==> src/rtl/imem_arbiter_pkg.sv <==
// Shared definitions for the instruction-memory arbiter: FSM state encodings,
// requester port ids and the address-validity helper.
package imem_arbiter_pkg;

  typedef enum logic [1:0] {
    ST_IDLE = 2'd0,
    ST_READ = 2'd1,
    ST_RESP = 2'd2
  } state_e;

  localparam logic PORT_FETCH = 1'b0;
  localparam logic PORT_DBG   = 1'b1;

  // A word address is bad if it is not word aligned or points past the memory.
  function automatic logic addr_err(input logic [31:0] addr, input int unsigned depth);
    return (addr[1:0] != 2'b00) || ({2'b00, addr[31:2]} >= depth);
  endfunction

endpackage

==> src/rtl/imem_arbiter_rr_pick2.sv <==
// Two-way round-robin pick: a lone requester always wins; when both request,
// ptr names the favoured port. Purely combinational, grants one-hot or zero.
module rr_pick2
  import imem_arbiter_pkg::*;
(
  input  logic v0,
  input  logic v1,
  input  logic ptr,
  output logic g0,
  output logic g1
);

  // Grant selection
  always_comb begin
    g0 = v0 & (~v1 | (ptr == PORT_FETCH));
    g1 = v1 & (~v0 | (ptr == PORT_DBG));
  end

endmodule

==> src/rtl/imem_arbiter.sv <==
// Shares the combinational imem read port between CPU fetch (port 0) and a
// debug master (port 1). One transaction in flight: IDLE -> READ -> RESP.
// Optional grant counters are built when IMEM_ARB_STATS_EN is defined.
module imem_arbiter
  import imem_arbiter_pkg::*;
#(
  parameter int DEPTH = 256
`ifdef IMEM_ARB_STATS_EN
  ,
  parameter int CNT_W = 16
`endif
) (
  input  logic        clk,
  input  logic        reset,
  input  logic        req_valid0,
  output logic        req_ready0,
  input  logic [31:0] req_addr0,
  output logic        rsp_valid0,
  input  logic        rsp_ready0,
  output logic [31:0] rsp_data0,
  output logic        rsp_err0,
  input  logic        req_valid1,
  output logic        req_ready1,
  input  logic [31:0] req_addr1,
  output logic        rsp_valid1,
  input  logic        rsp_ready1,
  output logic [31:0] rsp_data1,
  output logic        rsp_err1,
  output logic [31:0] imem_addr,
  input  logic [31:0] imem_instr,
  output logic        busy
`ifdef IMEM_ARB_STATS_EN
  ,
  output logic [CNT_W-1:0] grant_cnt0,
  output logic [CNT_W-1:0] grant_cnt1
`endif
);

  state_e      state_q, state_d;
  logic        rr_ptr_q, rr_ptr_d;
  logic [31:0] lat_addr_q, lat_addr_d;
  logic        lat_id_q, lat_id_d;
  logic [31:0] data0_q, data0_d, data1_q, data1_d;
  logic        err0_q, err0_d, err1_q, err1_d;
  logic        g0, g1;
  logic        rd_err;
  logic [31:0] rd_word;
  logic        owner_ready;

  rr_pick2 u_pick (
    .v0  (req_valid0),
    .v1  (req_valid1),
    .ptr (rr_ptr_q),
    .g0  (g0),
    .g1  (g1)
  );

  // Registered read result, zeroed on a bad address
  always_comb begin
    rd_err  = addr_err(lat_addr_q, DEPTH);
    rd_word = rd_err ? 32'd0 : imem_instr;
  end

  // Next-state and handshake logic; ready is only offered to the winner in IDLE
  always_comb begin
    state_d     = state_q;
    rr_ptr_d    = rr_ptr_q;
    lat_addr_d  = lat_addr_q;
    lat_id_d    = lat_id_q;
    data0_d     = data0_q;
    data1_d     = data1_q;
    err0_d      = err0_q;
    err1_d      = err1_q;
    req_ready0  = 1'b0;
    req_ready1  = 1'b0;
    owner_ready = (lat_id_q == PORT_DBG) ? rsp_ready1 : rsp_ready0;
    case (state_q)
      ST_IDLE: begin
        req_ready0 = g0;
        req_ready1 = g1;
        if (g0 | g1) begin
          lat_id_d   = g1 ? PORT_DBG : PORT_FETCH;
          lat_addr_d = g1 ? req_addr1 : req_addr0;
          state_d    = ST_READ;
        end
      end
      ST_READ: begin
        if (lat_id_q == PORT_DBG) begin
          data1_d = rd_word;
          err1_d  = rd_err;
        end else begin
          data0_d = rd_word;
          err0_d  = rd_err;
        end
        state_d = ST_RESP;
      end
      ST_RESP: begin
        if (owner_ready) begin
          rr_ptr_d = ~lat_id_q;
          state_d  = ST_IDLE;
        end
      end
      default: state_d = ST_IDLE;
    endcase
  end

  // State and response registers
  always_ff @(posedge clk) begin
    if (reset) begin
      state_q    <= ST_IDLE;
      rr_ptr_q   <= PORT_FETCH;
      lat_addr_q <= 32'd0;
      lat_id_q   <= PORT_FETCH;
      data0_q    <= 32'd0;
      data1_q    <= 32'd0;
      err0_q     <= 1'b0;
      err1_q     <= 1'b0;
    end else begin
      state_q    <= state_d;
      rr_ptr_q   <= rr_ptr_d;
      lat_addr_q <= lat_addr_d;
      lat_id_q   <= lat_id_d;
      data0_q    <= data0_d;
      data1_q    <= data1_d;
      err0_q     <= err0_d;
      err1_q     <= err1_d;
    end
  end

  // Output decode; imem_addr follows the latched address so it never glitches
  always_comb begin
    imem_addr  = lat_addr_q;
    busy       = (state_q != ST_IDLE);
    rsp_valid0 = (state_q == ST_RESP) && (lat_id_q == PORT_FETCH);
    rsp_valid1 = (state_q == ST_RESP) && (lat_id_q == PORT_DBG);
    rsp_data0  = data0_q;
    rsp_data1  = data1_q;
    rsp_err0   = err0_q;
    rsp_err1   = err1_q;
  end

`ifdef IMEM_ARB_STATS_EN
  logic [CNT_W-1:0] cnt0_q, cnt0_d, cnt1_q, cnt1_d;

  // Saturating per-port grant counters
  always_comb begin
    cnt0_d = cnt0_q;
    cnt1_d = cnt1_q;
    if (req_valid0 && req_ready0 && (cnt0_q != {CNT_W{1'b1}})) cnt0_d = cnt0_q + 1'b1;
    if (req_valid1 && req_ready1 && (cnt1_q != {CNT_W{1'b1}})) cnt1_d = cnt1_q + 1'b1;
  end

  // Counter registers
  always_ff @(posedge clk) begin
    if (reset) begin
      cnt0_q <= '0;
      cnt1_q <= '0;
    end else begin
      cnt0_q <= cnt0_d;
      cnt1_q <= cnt1_d;
    end
  end

  assign grant_cnt0 = cnt0_q;
  assign grant_cnt1 = cnt1_q;
`endif

endmodule

==> config.mk <==
export PLATFORM = ihp-sg13g2
export DESIGN_NAME = imem_arbiter
export DESIGN_NICKNAME = d
export VERILOG_FILES = /design/src/rtl/imem_arbiter_pkg.sv /design/src/rtl/imem_arbiter_rr_pick2.sv /design/src/rtl/imem_arbiter.sv
export SDC_FILE = /design/constraint.sdc
export NUM_CORES = 1
export LEC_CHECK = 0
export BUFFER_PORTS_ARGS = -buffer_cell sg13g2_buf_2
export CORE_ASPECT_RATIO = 2
export CORE_MARGIN = 35
export CORE_UTILIZATION = 30
export CTS_CLUSTER_SIZE = 7
export DETAILED_ROUTE_END_ITERATION = 8
export HOLD_SLACK_MARGIN = 0.02
export PLACE_DENSITY = 0.61
export SYNTH_ARGS = -nofsm -noshare
export SYNTH_HDL_FRONTEND = slang
export SYNTH_SLANG_ARGS = --single-unit
==> constraint.sdc <==
create_clock -name clk -period 3.1 [get_ports clk]
set_input_delay 0.31 -clock clk [delete_from_list [all_inputs] [get_ports clk]]
set_output_delay 0.31 -clock clk [all_outputs]
set_load 0.05 [all_outputs]
* After elaboration in Yosys (flattened, before gate mapping)
Index checks and enable logic that the tools add are counted.
** Storage, ports and cells
- Register bits :: 102
- Output and inout port bits :: 103
** Cells by class
- $lt $le $gt $ge :: 1
- Eq/ne operators :: 4
- Muxes and demuxes :: 9
- Bitwise gates (word level) :: 9
- Reduce and logical (&&, ||, !) cells :: 11
** Operators with widths (count)
- 2-to-1 mux 32 bit :: 2
- >= comparator 30 x 9 -> 1 bit (second input constant) :: 1
- AND reduction 2 bit :: 5
- case mux 2 bit (3 select lines) :: 1
- 2-to-1 mux 1 bit :: 4
- 2-to-1 mux 2 bit :: 2
- != test 2 bit (second input constant) :: 2
- inverter 1 bit :: 4
- nonzero test 2 bit :: 2
- OR 1 bit :: 3
- AND 1 bit :: 2
- == test 2 x 1 -> 1 bit (second input constant) :: 1
- == test 2 bit (second input constant) :: 1
- logical AND 1 bit :: 2
- logical NOT 2 bit :: 1
- logical OR 1 bit :: 1

* Depth between registers and ports, before layout
Gate-level depths: netlist of the first run.
- Word-level depth :: 6
- Gate-level depth with buffers :: 7
- Gate-level depth less buffers :: 4

* Hierarchy
From an unflattened synthesis of the first run, not the netlist that was laid out.
** Second synthesis, totals
- Cell total of the unflattened synthesis :: 525
- Area, all modules :: 9436.7 um^2
** By module, submodules not included
- imem_arbiter :: times used 1, cells an instance 521, area each 9404.0 um^2, seq. area each 4996.9 um^2
- rr_pick2 :: times used 1, cells an instance 4, area each 32.7 um^2, seq. area each 0.0 um^2

* Worst setup path before layout of the first run
No wires, ideal clock.
- Kind :: flip-flop to flip-flop
- Start point :: register lat_addr_q[25], in the netlist imem_addr[25]
- End point :: register data1_q[7], in the netlist rsp_data1[7]
- Data arrival time :: 1.053 ns
- Data required time :: 2.974 ns
- Slack :: 1.921 ns
- Stages on the path, launching flop included :: 8
- Cell sequence :: dfrbpq_1 > nor4_2 > and4_1 > buf_8 > buf_16 > buf_16 > nand4_1 > a21oi_1
** On the way
- Cells in the longest elaborated chain, start to end :: 3
** Ends and longest elaborated chain
- start: declaration :: RTL line imem_arbiter.sv:41 : logic [31:0] lat_addr_q, lat_addr_d;
- start signal: assignment :: RTL line imem_arbiter.sv:121 : lat_addr_q <= lat_addr_d;
- >= comparator 30 x 9 -> 1 bit :: RTL line imem_arbiter_pkg.sv:16 : return (addr[1:0] != 2'b00) || ({2'b00, addr[31:2]} >= depth);
- logical OR 1 bit :: RTL line imem_arbiter_pkg.sv:16
- 2-to-1 mux 32 bit :: RTL line imem_arbiter.sv:61 : rd_word = rd_err ? 32'd0 : imem_instr;
- end signal: assignment :: RTL line imem_arbiter.sv:124 : data1_q <= data1_d;
- end: declaration :: RTL line imem_arbiter.sv:43 : logic [31:0] data0_q, data0_d, data1_q, data1_d;
No other way between the ends.
A chain may end at the register's enable or synchronous reset.

* Worst setup path in the final report of the first run
- Start point :: register lat_addr_q[25], in the netlist imem_addr[25]
- End point :: register data0_q[8], in the netlist rsp_data0[8]
** On the way
- Cells in the longest elaborated chain, start to end :: 3
** Ends and longest elaborated chain
- >= comparator 30 x 9 -> 1 bit :: RTL line imem_arbiter_pkg.sv:16
- logical OR 1 bit :: RTL line imem_arbiter_pkg.sv:16
- 2-to-1 mux 32 bit :: RTL line imem_arbiter.sv:61
- end signal: assignment :: RTL line imem_arbiter.sv:123 : data0_q <= data0_d;
- end: declaration :: RTL line imem_arbiter.sv:43
No other way between the ends.

==> flow_metrics.env, run 1 <==
export IMPL_finalSetupViolCount=0
export IMPL_ys_top_cells_by_count="102 x dfrbpq_1, 100 x a21oi_1, 69 x inv_1, 68 x nand2_1, 64 x nand4_1"
export IMPL_path_cells="nor4_2 > and4_1 > buf_1 > buf_1 > buf_1 > nand4_1 > a21oi_1"
export IMPL_die_h_um=322
export IMPL_fin_crit_sh_pct=51.7
export IMPL_power_frac_comb_pct=12.0
export IMPL_r2r_cells=7
export IMPL_violations="fanout limit"
export IMPL_yosysMostFrequentCell="dfrbpq_1"
export IMPL_status="complete, but fails checks"
export IMPL_grt_pass1_vias=4808
export IMPL_r2r_slack_ns=1.50
export IMPL_p_switching_mw=0.712
export IMPL_htreeDepth=4
export IMPL_drt_pass1_iterations=4
export IMPL_postCtsHoldBufs=0
export IMPL_p_sw_share_pct=20.4
export IMPL_worst_pin_slew_ns=0.227
export IMPL_synth_area_um2=9510
export IMPL_drtIter0Drc=261
export IMPL_yosys_area_top_type="dfrbpq_1"
export IMPL_synth_area_leaders="dfrbpq_1 53%, a21oi_1 9.5%, nand4_1 7.3%, mux2_1 6.1%, nand2_1 5.2%"
export IMPL_dp_hpwl_um=22200
export IMPL_drive_gt1_share_pct=25.6
export IMPL_antenna_found_initial=0
export IMPL_crit_path_max_incr_delay_ns=0.32
export IMPL_fp_dieArea_um2=63000
export IMPL_grt_overflow=0
export IMPL_ios=205
export IMPL_r2r_end="rsp_data0[8]$_SDFFE_PP0P_"
export IMPL_drv_fanout=1
export IMPL_cts_resized=0
export IMPL_die_w_um=196
export IMPL_cts_sinks=102
export IMPL_r2r_start="imem_addr[25]$_SDFFE_PP0P_"
export IMPL_intPower_mw=2.78
export IMPL_cp_common_cell="buf_1"
export IMPL_cp_start_kind="flip-flop"
export IMPL_start_util_pct=30.8
export IMPL_seq_area_frac_synth_pct=52.5
export IMPL_cts_tree="done"
export IMPL_min_to="rsp_data1[2]$_SDFFE_PP0P_"
export IMPL_syn_inst=553
export IMPL_maxSlewHeadroom_pct=91.0
export IMPL_synth_cell_types=22
export IMPL_yosys_warnings=1
export IMPL_grt_first_pass_wirelength_um=37500
export IMPL_port_buffers=204
export IMPL_min_path_cells=3
export IMPL_rows=65
export IMPL_crit_required_ns=3.27
export IMPL_insertedDiodeCount=0
export IMPL_period_needed_ns=1.60
export IMPL_crit_path_top_delay_cell="and4_1"
export IMPL_final_hold_viol_count=0
export IMPL_clk_latency_ns=0.30
export IMPL_cts_root_buf="buf_8"
export IMPL_arrival_ns=1.77
export IMPL_grtUsageTotal_pct=5.52
export IMPL_routed_wl_um=26100
export IMPL_wl_per_cell_um=29.2
export IMPL_critPathMaxFanout=8
export IMPL_path_class="flip-flop to flip-flop"
export IMPL_clockPowerShare_pct=34.1
export IMPL_syn2layout_area_growth_pct=32.2
export IMPL_cts_buffer_depth=2
export IMPL_p_per_area_nw_per_um2=278
export IMPL_fin_setup_tns_ns=0
export IMPL_ant_nets=0
export IMPL_hold_path_class="primary input to flip-flop"
export IMPL_irDropWorstVdd_mv=5.69
export IMPL_path_clk_slew_ns=0.03
export IMPL_yosys_register_bits=102
export IMPL_maxCapViolCount=0
export IMPL_fin_nets=989
export IMPL_ys_flop_type="dfrbpq_1"
export IMPL_gp_congestion=0.558
export IMPL_drv_slew=0
export IMPL_hp_start="imem_instr[2]"
export IMPL_rsz0062_at_grt="false"
export IMPL_drc=0
export IMPL_synth_top_area_share_pct=52.5
export IMPL_vias=4703
export IMPL_syn_area_per_cell_um2=17.2
export IMPL_final_core_util_pct=40.7
export IMPL_cts_buffers=17
export IMPL_n_tap_cell=0
export IMPL_vias_per_cell=5.25
export IMPL_share_seq_of_total_power_pct=53.9
export IMPL_clock_skew_ns=0.00420
export IMPL_coreArea_um2=30900
export IMPL_final_area_um2=12600
export IMPL_max_clock_freq_mhz=624
export IMPL_p_leak_nw=1200
export IMPL_grt_max_degree=17
export IMPL_place_area_um2=11800
export IMPL_cts_setup_buffers=0
export IMPL_endpoint_kind="flip-flop"
## layout make-up
type / instances / area (um2)
clock buffers: 17 / 749
clock inverters: 10 / 54.4
fillers: 1991 / 18300
inverters: 69 / 376
multi-input cells: 329 / 3350
flip-flops and latches: 102 / 5000
tie cells: 102 / 740
repair buffers: 266 / 2300
## flip-flops by register name, indices dropped and copies added, names as in the netlist
signal / count
state_q: 2
rr_ptr_q: 1
imem_addr: 32
rsp_err0: 1
lat_id_q: 1
rsp_err1: 1
rsp_data0: 32
rsp_data1: 32
## layer usage
metal / wire length [um] / up-vias / track usage, %
Metal5: 0 / - / 0
Metal4: 492 / 0 / 0
Metal3: 12500 / 60 / 9.28
Metal2: 13200 / 2099 / 13.2
Metal1: - / 2544 / -
## power groups by stage
| stage | sequential, mW | combinational, mW | clock (mW) |
|---|---|---|---|
| 3_5_place_dp | 1.90 | 0.422 | 0 |
| 6_report | 1.88 | 0.418 | 1.19 |
| 3_3_place_gp | 1.90 | 0.425 | 0 |
| 4_1_cts | 1.88 | 0.424 | 1.23 |
| 5_1_grt | 1.89 | 0.459 | 1.28 |
| 2_1_floorplan | 1.98 | 0.222 | 0 |
## cells in the final DEF (no fill, tap or decap), types with 16 or more instances in the layout
cell      instances
a21oi_1         100
buf_1            62
buf_16           16
buf_2           204
dfrbpq_1        102
inv_1            79
mux2_1           32
nand2_1          68
nand4_1          64
o21ai_1          38
tiehi           102
## critical path, delay by kind of cell, from the launching register on
family / cells / cell delay (ns)
AO/OA/AOI/OAI: 1 / 0.10
AND/OR/NAND/NOR: 3 / 0.63
flip-flops: 1 / 0.20
buffers and inverters: 3 / 0.55
## worst max-delay path by stage
stage | start | to | slack, ns | cells past startpoint
after detailed placement | imem_addr[25]$_SDFFE_PP0P_ | rsp_data0[8]$_SDFFE_PP0P_ | 1.46 | 7
after CTS | imem_addr[25]$_SDFFE_PP0P_ | rsp_data1[8]$_SDFFE_PP0P_ | 1.45 | 7
after global routing | imem_addr[28]$_SDFFE_PP0P_ | rsp_data0[8]$_SDFFE_PP0P_ | 1.32 | 7
final | imem_addr[25]$_SDFFE_PP0P_ | rsp_data0[8]$_SDFFE_PP0P_ | 1.50 | 7
after global placement | imem_addr[25]$_SDFFE_PP0P_ | rsp_data1[9]$_SDFFE_PP0P_ | 1.49 | 7
after floorplan | imem_addr[25]$_SDFFE_PP0P_ | rsp_data1[7]$_SDFFE_PP0P_ | 1.92 | 7
## through the flow
stage | setup WS (ns) | cells | hold WS, ns | total power [mW]
after floorplan | 1.92 | 654 | 0.347 | 2.20
after global placement | 1.49 | 868 | 0.282 | 2.32
after detailed placement | 1.46 | 868 | 0.285 | 2.32
after CTS | 1.45 | 895 | 0.169 | 3.54
after global routing | 1.32 | 895 | 0.167 | 3.62
final | 1.50 | 895 | 0.200 | 3.49
## logic make-up after synthesis
kind of cell	Yosys count	synth area share [%]
flip-flops	102	52.5
other	1	0.0763
multiplexers	32	6.11
AO/OA/AOI/OAI	138	13.2
AND/OR/NAND/NOR	159	16.0
buffers and inverters	121	12.1
(Power assumes the default switching activity.)
==> inputs of run 2 (changes only) <==
--- a/config.mk
+++ b/config.mk
@@ -12,7 +12,7 @@
 export CTS_CLUSTER_SIZE = 7
 export DETAILED_ROUTE_END_ITERATION = 8
 export HOLD_SLACK_MARGIN = 0.02
-export PLACE_DENSITY = 0.61
+export PLACE_DENSITY = 0.63
 export SYNTH_ARGS = -nofsm -noshare
 export SYNTH_HDL_FRONTEND = slang
 export SYNTH_SLANG_ARGS = --single-unit
==> constraint.sdc (replaced) <==
create_clock -name clk -period 1.4 [get_ports clk]
set_input_delay 0.14 -clock clk [delete_from_list [all_inputs] [get_ports clk]]
set_output_delay 0.14 -clock clk [all_outputs]
set_load 0.05 [all_outputs]
==> flow_metrics.env, run 2 (synthesis gave the netlist of run 1 again) <==
export IMPL_vias_per_cell=5.22
export IMPL_clk_latency_ns=0.30
export IMPL_crit_path_top_delay_cell="and4_2"
export IMPL_fin_hold_ws_ns=0.0539
export IMPL_worst_pin_slew_ns=0.301
export IMPL_irDropWorstVdd_mv=14.3
export IMPL_wl_metal4_um=329
export IMPL_cts_buffers=17
export IMPL_fin_nets=1036
export IMPL_wl_per_cell_um=28.7
export IMPL_cts_sinks=102
export IMPL_crit_path_max_incr_delay_ns=0.25
export IMPL_port_buffers=204
export IMPL_arrival_ns=1.48
export IMPL_drv_fanout=1
export IMPL_path_cells="nor4_2 > and4_2 > buf_2 > buf_1 > nand4_1 > a21oi_1"
export IMPL_final_instance_count_excl_fill=942
export IMPL_insertedDiodeCount=0
export IMPL_layout_common_cells="213 x buf_2, 102 x dfrbpq_1, 102 x tiehi"
export IMPL_grt_overflow=0
export IMPL_vias=4918
export IMPL_p_total_mw=7.87
export IMPL_cts_buffer_depth=2
export IMPL_antenna_found_initial=0
export IMPL_htreeDepth=4
export IMPL_fp_dieArea_um2=63000
export IMPL_final_core_util_pct=43.0
export IMPL_maxSlewHeadroom_pct=88.0
export IMPL_endpoint_kind="flip-flop"
export IMPL_n_tap_cell=0
export IMPL_grt_max_degree=17
export IMPL_routed_wl_um=27000
export IMPL_cts_setup_buffers=0
export IMPL_clock_skew_ns=0.00635
export IMPL_die_h_um=322
export IMPL_final_common_cell="buf_2"
export IMPL_drtIter0Drc=248
export IMPL_grt_pass1_vias=5074
export IMPL_hold_path_class="primary input to flip-flop"
export IMPL_drt_pass1_iterations=4
export IMPL_rsz0062_at_grt="false"
export IMPL_fin_crit_sh_pct=93.4
export IMPL_syn2layout_area_growth_pct=39.7
export IMPL_drive_gt1_share_pct=26.0
export IMPL_drv_slew=0
export IMPL_p_per_area_nw_per_um2=592
export IMPL_maxCapViolCount=0
export IMPL_grtUsageTotal_pct=5.74
export IMPL_path_clk_slew_ns=0.03
export IMPL_start_util_pct=30.8
export IMPL_p_leak_nw=1170
export IMPL_critPathMaxFanout=8
export IMPL_finalSetupViolCount=0
export IMPL_drc=0
export IMPL_cts_tree="done"
export IMPL_wl_metal3_um=12700
export IMPL_status="complete, but fails checks"
export IMPL_grt_first_pass_wirelength_um=38900
export IMPL_place_inst=885
export IMPL_cts_root_buf="buf_8"
export IMPL_violations="fanout limit"
export IMPL_coreArea_um2=30900
export IMPL_gp_congestion=0.557
export IMPL_period_needed_ns=1.31
export IMPL_ios=205
export IMPL_rows=65
export IMPL_fin_setup_tns_ns=0
export IMPL_die_w_um=196
export IMPL_wl_metal2_um=14000
export IMPL_max_clock_freq_mhz=765
export IMPL_crit_required_ns=1.58
export IMPL_cp_start_kind="flip-flop"
export IMPL_path_class="flip-flop to flip-flop"
export IMPL_dp_hpwl_um=22500
export IMPL_ant_nets=0
export IMPL_final_hold_viol_count=0
run 2: changes by cell type in the layout (fill, tap and decap cells not counted):
cell / delta
and4_2: +1
buf_8: +5
buf_2: +9
buf_4: +1
dlygate4sd3_1: +30
buf_1: +2
and4_1: -1
run 2: timing repair:
action	in CTS	in global routing
resized for setup	0	1
endpoints found under the setup margin	0	6
hold buffers	30	0
hold endpoints to repair	53	0
run 2: critical path, delay by kind of cell (launching register included):
| family | cells | cell delay [ns] |
|---|---|---|
| DFF | 1 | 0.20 |
| AOI/OAI and AO/OA | 1 | 0.09 |
| buffers and inverters | 2 | 0.31 |
| and+or+nand+nor | 3 | 0.58 |
run 2: metrics by stage:
stage | setup WS (ns) | instance area, um2
floorplan | 0.221 | 10200
global placement | 0.0851 | 12000
detailed placement | 0.0718 | 12000
CTS | 0.0602 | 13300
global route | 0.000390 | 13300
finish | 0.0921 | 13300
run 2: layout make-up:
class	count	area, um2
Fill cell	1944	17600
Sequential cell	102	5000
Multi-Input combinational cell	329	3350
Timing Repair Buffer	313	3020
Clock buffer	17	749
Tie cell	102	740
Inverter	69	376
Clock inverter	10	54.4
run 2: final timing paths:
check,from,endpoint,slack (ns),cells past startpoint
setup / recovery,imem_addr[31]$_SDFFE_PP0P_,rsp_data1[22]$_SDFFE_PP0P_,0.09,6
setup reg to reg,imem_addr[31]$_SDFFE_PP0P_,rsp_data1[22]$_SDFFE_PP0P_,0.09,6
hold / removal,imem_instr[21],rsp_data1[21]$_SDFFE_PP0P_,0.05,3
hold reg to reg,rsp_data0[11]$_SDFFE_PP0P_,rsp_data0[11]$_SDFFE_PP0P_,0.29,2
run 2: per-layer routing:
layer	up-vias	share of wire, %	global-route usage [%]
Metal1	2643	-	-
Metal2	2220	52	13.9
Metal3	55	47	9.50
Metal4	0	1.2	0
Metal5	-	0	0
run 2: report_power, final:
part | internal, mW | total [mW] | switching [mW]
Sequential | 4.10 | 4.17 | 0.0723
Combinational | 0.402 | 1.03 | 0.632
Clock | 1.73 | 2.66 | 0.927
==> inputs of run 3 (changes only) <==
--- a/config.mk
+++ b/config.mk
@@ -12,7 +12,7 @@
 export CTS_CLUSTER_SIZE = 7
 export DETAILED_ROUTE_END_ITERATION = 8
 export HOLD_SLACK_MARGIN = 0.02
-export PLACE_DENSITY = 0.63
+export PLACE_DENSITY = 0.65
 export SYNTH_ARGS = -nofsm -noshare
 export SYNTH_HDL_FRONTEND = slang
 export SYNTH_SLANG_ARGS = --single-unit
==> flow_metrics.env, run 3 (synthesis gave the netlist of run 1 again) <==
export IMPL_p_per_area_nw_per_um2=584
export IMPL_fin_ws_ns=0.116
export IMPL_drt_pass1_iterations=4
export IMPL_max_clock_freq_mhz=779
export IMPL_maxCapViolCount=0
export IMPL_grt_first_pass_wirelength_um=39600
export IMPL_crit_buf_inv=3
export IMPL_critPathMaxFanout=7
export IMPL_min_to="rsp_data0[13]$_SDFFE_PP0P_"
export IMPL_n_tap_cell=0
export IMPL_endpoint_kind="flip-flop"
export IMPL_drc=0
export IMPL_fin_crit_sh_pct=91.7
export IMPL_grt_max_degree=17
export IMPL_htreeDepth=4
export IMPL_drtIter0Drc=230
export IMPL_worst_pin_slew_ns=0.359
export IMPL_arrival_ns=1.45
export IMPL_hp_start="imem_instr[13]"
export IMPL_die_w_um=196
export IMPL_clock_skew_ns=0.00482
export IMPL_r2r_start="imem_addr[28]$_SDFFE_PP0P_"
export IMPL_final_instance_count_excl_fill=958
export IMPL_final_hold_viol_count=0
export IMPL_final_core_util_pct=43.9
export IMPL_grt_pass1_vias=4944
export IMPL_regArea_um2=5000
export IMPL_crit_required_ns=1.57
export IMPL_wl_per_cell_um=29.0
export IMPL_path_cells="nor4_2 > and4_1 > buf_8 > buf_8 > buf_1 > nand4_1 > a21oi_1"
export IMPL_drv_slew=0
export IMPL_min_path_cells=3
export IMPL_place_inst=900
export IMPL_fin_nets=1052
export IMPL_ant_nets=0
export IMPL_insertedDiodeCount=0
export IMPL_grt_overflow=0
export IMPL_drive_gt1_share_pct=27.8
export IMPL_status="complete, but fails checks"
export IMPL_cts_root_buf="buf_8"
export IMPL_cts_buffers=17
export IMPL_r2r_slack_ns=0.12
export IMPL_coreArea_um2=30900
export IMPL_final_area_um2=13500
export IMPL_violations="fanout limit"
export IMPL_cpLargestDelayFamily="simple AND/OR/NAND/NOR gates"
export IMPL_final_common_cell="buf_2"
export IMPL_maxSlewHeadroom_pct=85.7
export IMPL_p_total_mw=7.92
export IMPL_routed_wl_um=27800
export IMPL_wl_metal4_um=456
export IMPL_irDropWorstVdd_mv=10.9
export IMPL_fillers=1924
export IMPL_cp_common_cell="buf_8"
export IMPL_clk_latency_ns=0.30
export IMPL_drv_fanout=1
export IMPL_path_clk_slew_ns=0.03
export IMPL_period_needed_ns=1.28
export IMPL_start_util_pct=30.8
export IMPL_p_leak_nw=1160
export IMPL_dp_hpwl_um=23000
export IMPL_rsz0062_at_grt="false"
export IMPL_cts_buffer_depth=2
export IMPL_vias=5050
export IMPL_gp_congestion=0.557
export IMPL_syn2layout_area_growth_pct=42.5
export IMPL_r2r_cells=7
export IMPL_finalSetupViolCount=0
export IMPL_cts_tree="done"
export IMPL_wl_metal2_um=14900
export IMPL_vias_per_cell=5.27
export IMPL_cts_sinks=102
export IMPL_hold_path_class="primary input to flip-flop"
export IMPL_dp_slack_ns=-0.110
export IMPL_grtUsageTotal_pct=5.82
export IMPL_layout_common_cells="222 x buf_2, 102 x tiehi, 101 x dfrbpq_1"
export IMPL_rows=65
export IMPL_antenna_found_initial=0
export IMPL_port_buffers=204
export IMPL_multiInputGateArea_um2=3350
export IMPL_crit_path_max_incr_delay_ns=0.22
export IMPL_place_area_um2=12300
export IMPL_ios=205
export IMPL_cp_start_kind="flip-flop"
export IMPL_die_h_um=322
export IMPL_fp_dieArea_um2=63000
export IMPL_wl_metal3_um=12400
export IMPL_r2r_end="rsp_data1[17]$_SDFFE_PP0P_"
export IMPL_crit_path_top_delay_cell="nor4_2"
export IMPL_path_class="flip-flop to flip-flop"
[run 3: cell types whose count changed in the layout (fill, tap and decap cells not counted), sizes merged]
cell / previous run / this run
buf: 300 / 318
dlygate4sd3: 30 / 28
[run 3: power breakdown]
| group | total [mW] | switching, mW | internal, mW |
|---|---|---|---|
| Clock | 2.64 | 0.909 | 1.73 |
| Combinational | 1.10 | 0.653 | 0.446 |
| Sequential | 4.17 | 0.0715 | 4.10 |
[run 3: layer usage]
| metal | track usage (%) | vias up | share of wire [%] |
|---|---|---|---|
| Metal1 | - | 2671 | - |
| Metal2 | 14.8 | 2313 | 54 |
| Metal3 | 9.07 | 66 | 45 |
| Metal4 | 0 | 0 | 1.6 |
| Metal5 | 0 | - | 0 |
[run 3: worst register-to-register path, stage delays in order, from the launching register on]
cell and delay, ns:
dfrbpq_1 0.20, nor4_2 0.22, and4_1 0.21, buf_8 0.10, buf_8 0.08, buf_1 0.10, nand4_1 0.13, a21oi_1 0.12
[run 3: worst max path at each step]
stage | startpoint | to | slack (ns) | cells after the start
4_1_cts | state_q[1]$_SDFFE_PP0P_ | imem_addr[10]$_SDFFE_PP0P_ | 0.02 | 8
3_5_place_dp | state_q[1]$_SDFFE_PP0P_ | imem_addr[10]$_SDFFE_PP0P_ | -0.11 | 8
3_3_place_gp | imem_addr[28]$_SDFFE_PP0P_ | rsp_data0[22]$_SDFFE_PP0P_ | 0.04 | 7
5_1_grt | imem_addr[30]$_SDFFE_PP0P_ | rsp_data0[6]$_SDFFE_PP0P_ | 0.009 | 7
2_1_floorplan | imem_addr[25]$_SDFFE_PP0P_ | rsp_data1[7]$_SDFFE_PP0P_ | 0.22 | 7
6_report | imem_addr[28]$_SDFFE_PP0P_ | rsp_data1[17]$_SDFFE_PP0P_ | 0.12 | 7
[run 3: per-stage QoR]
step           hold WS (ns)  TNS (ns)
5_1_grt              0.0222         0
4_1_cts              0.0201         0
3_5_place_dp          0.287    -0.492
6_report             0.0375         0
3_3_place_gp          0.281         0
2_1_floorplan         0.256         0
[run 3: layout make-up]
| class | count | share of cell area (%) |
|---|---|---|
| Clock inverter | 10 | 0.402 |
| Sequential cell | 102 | 36.9 |
| Clock buffer | 17 | 5.53 |
| Timing Repair Buffer | 329 | 24.2 |
| Tie cell | 102 | 5.46 |
| Inverter | 69 | 2.77 |
| Multi-Input combinational cell | 329 | 24.8 |
[run 3: timing repair]
action	CTS	global route
hold buffers	25	3
hold endpoints to repair	44	3
endpoints found under the setup margin	5	11
setup buffers	1	2
pin swaps	0	6
resized for setup	1	3
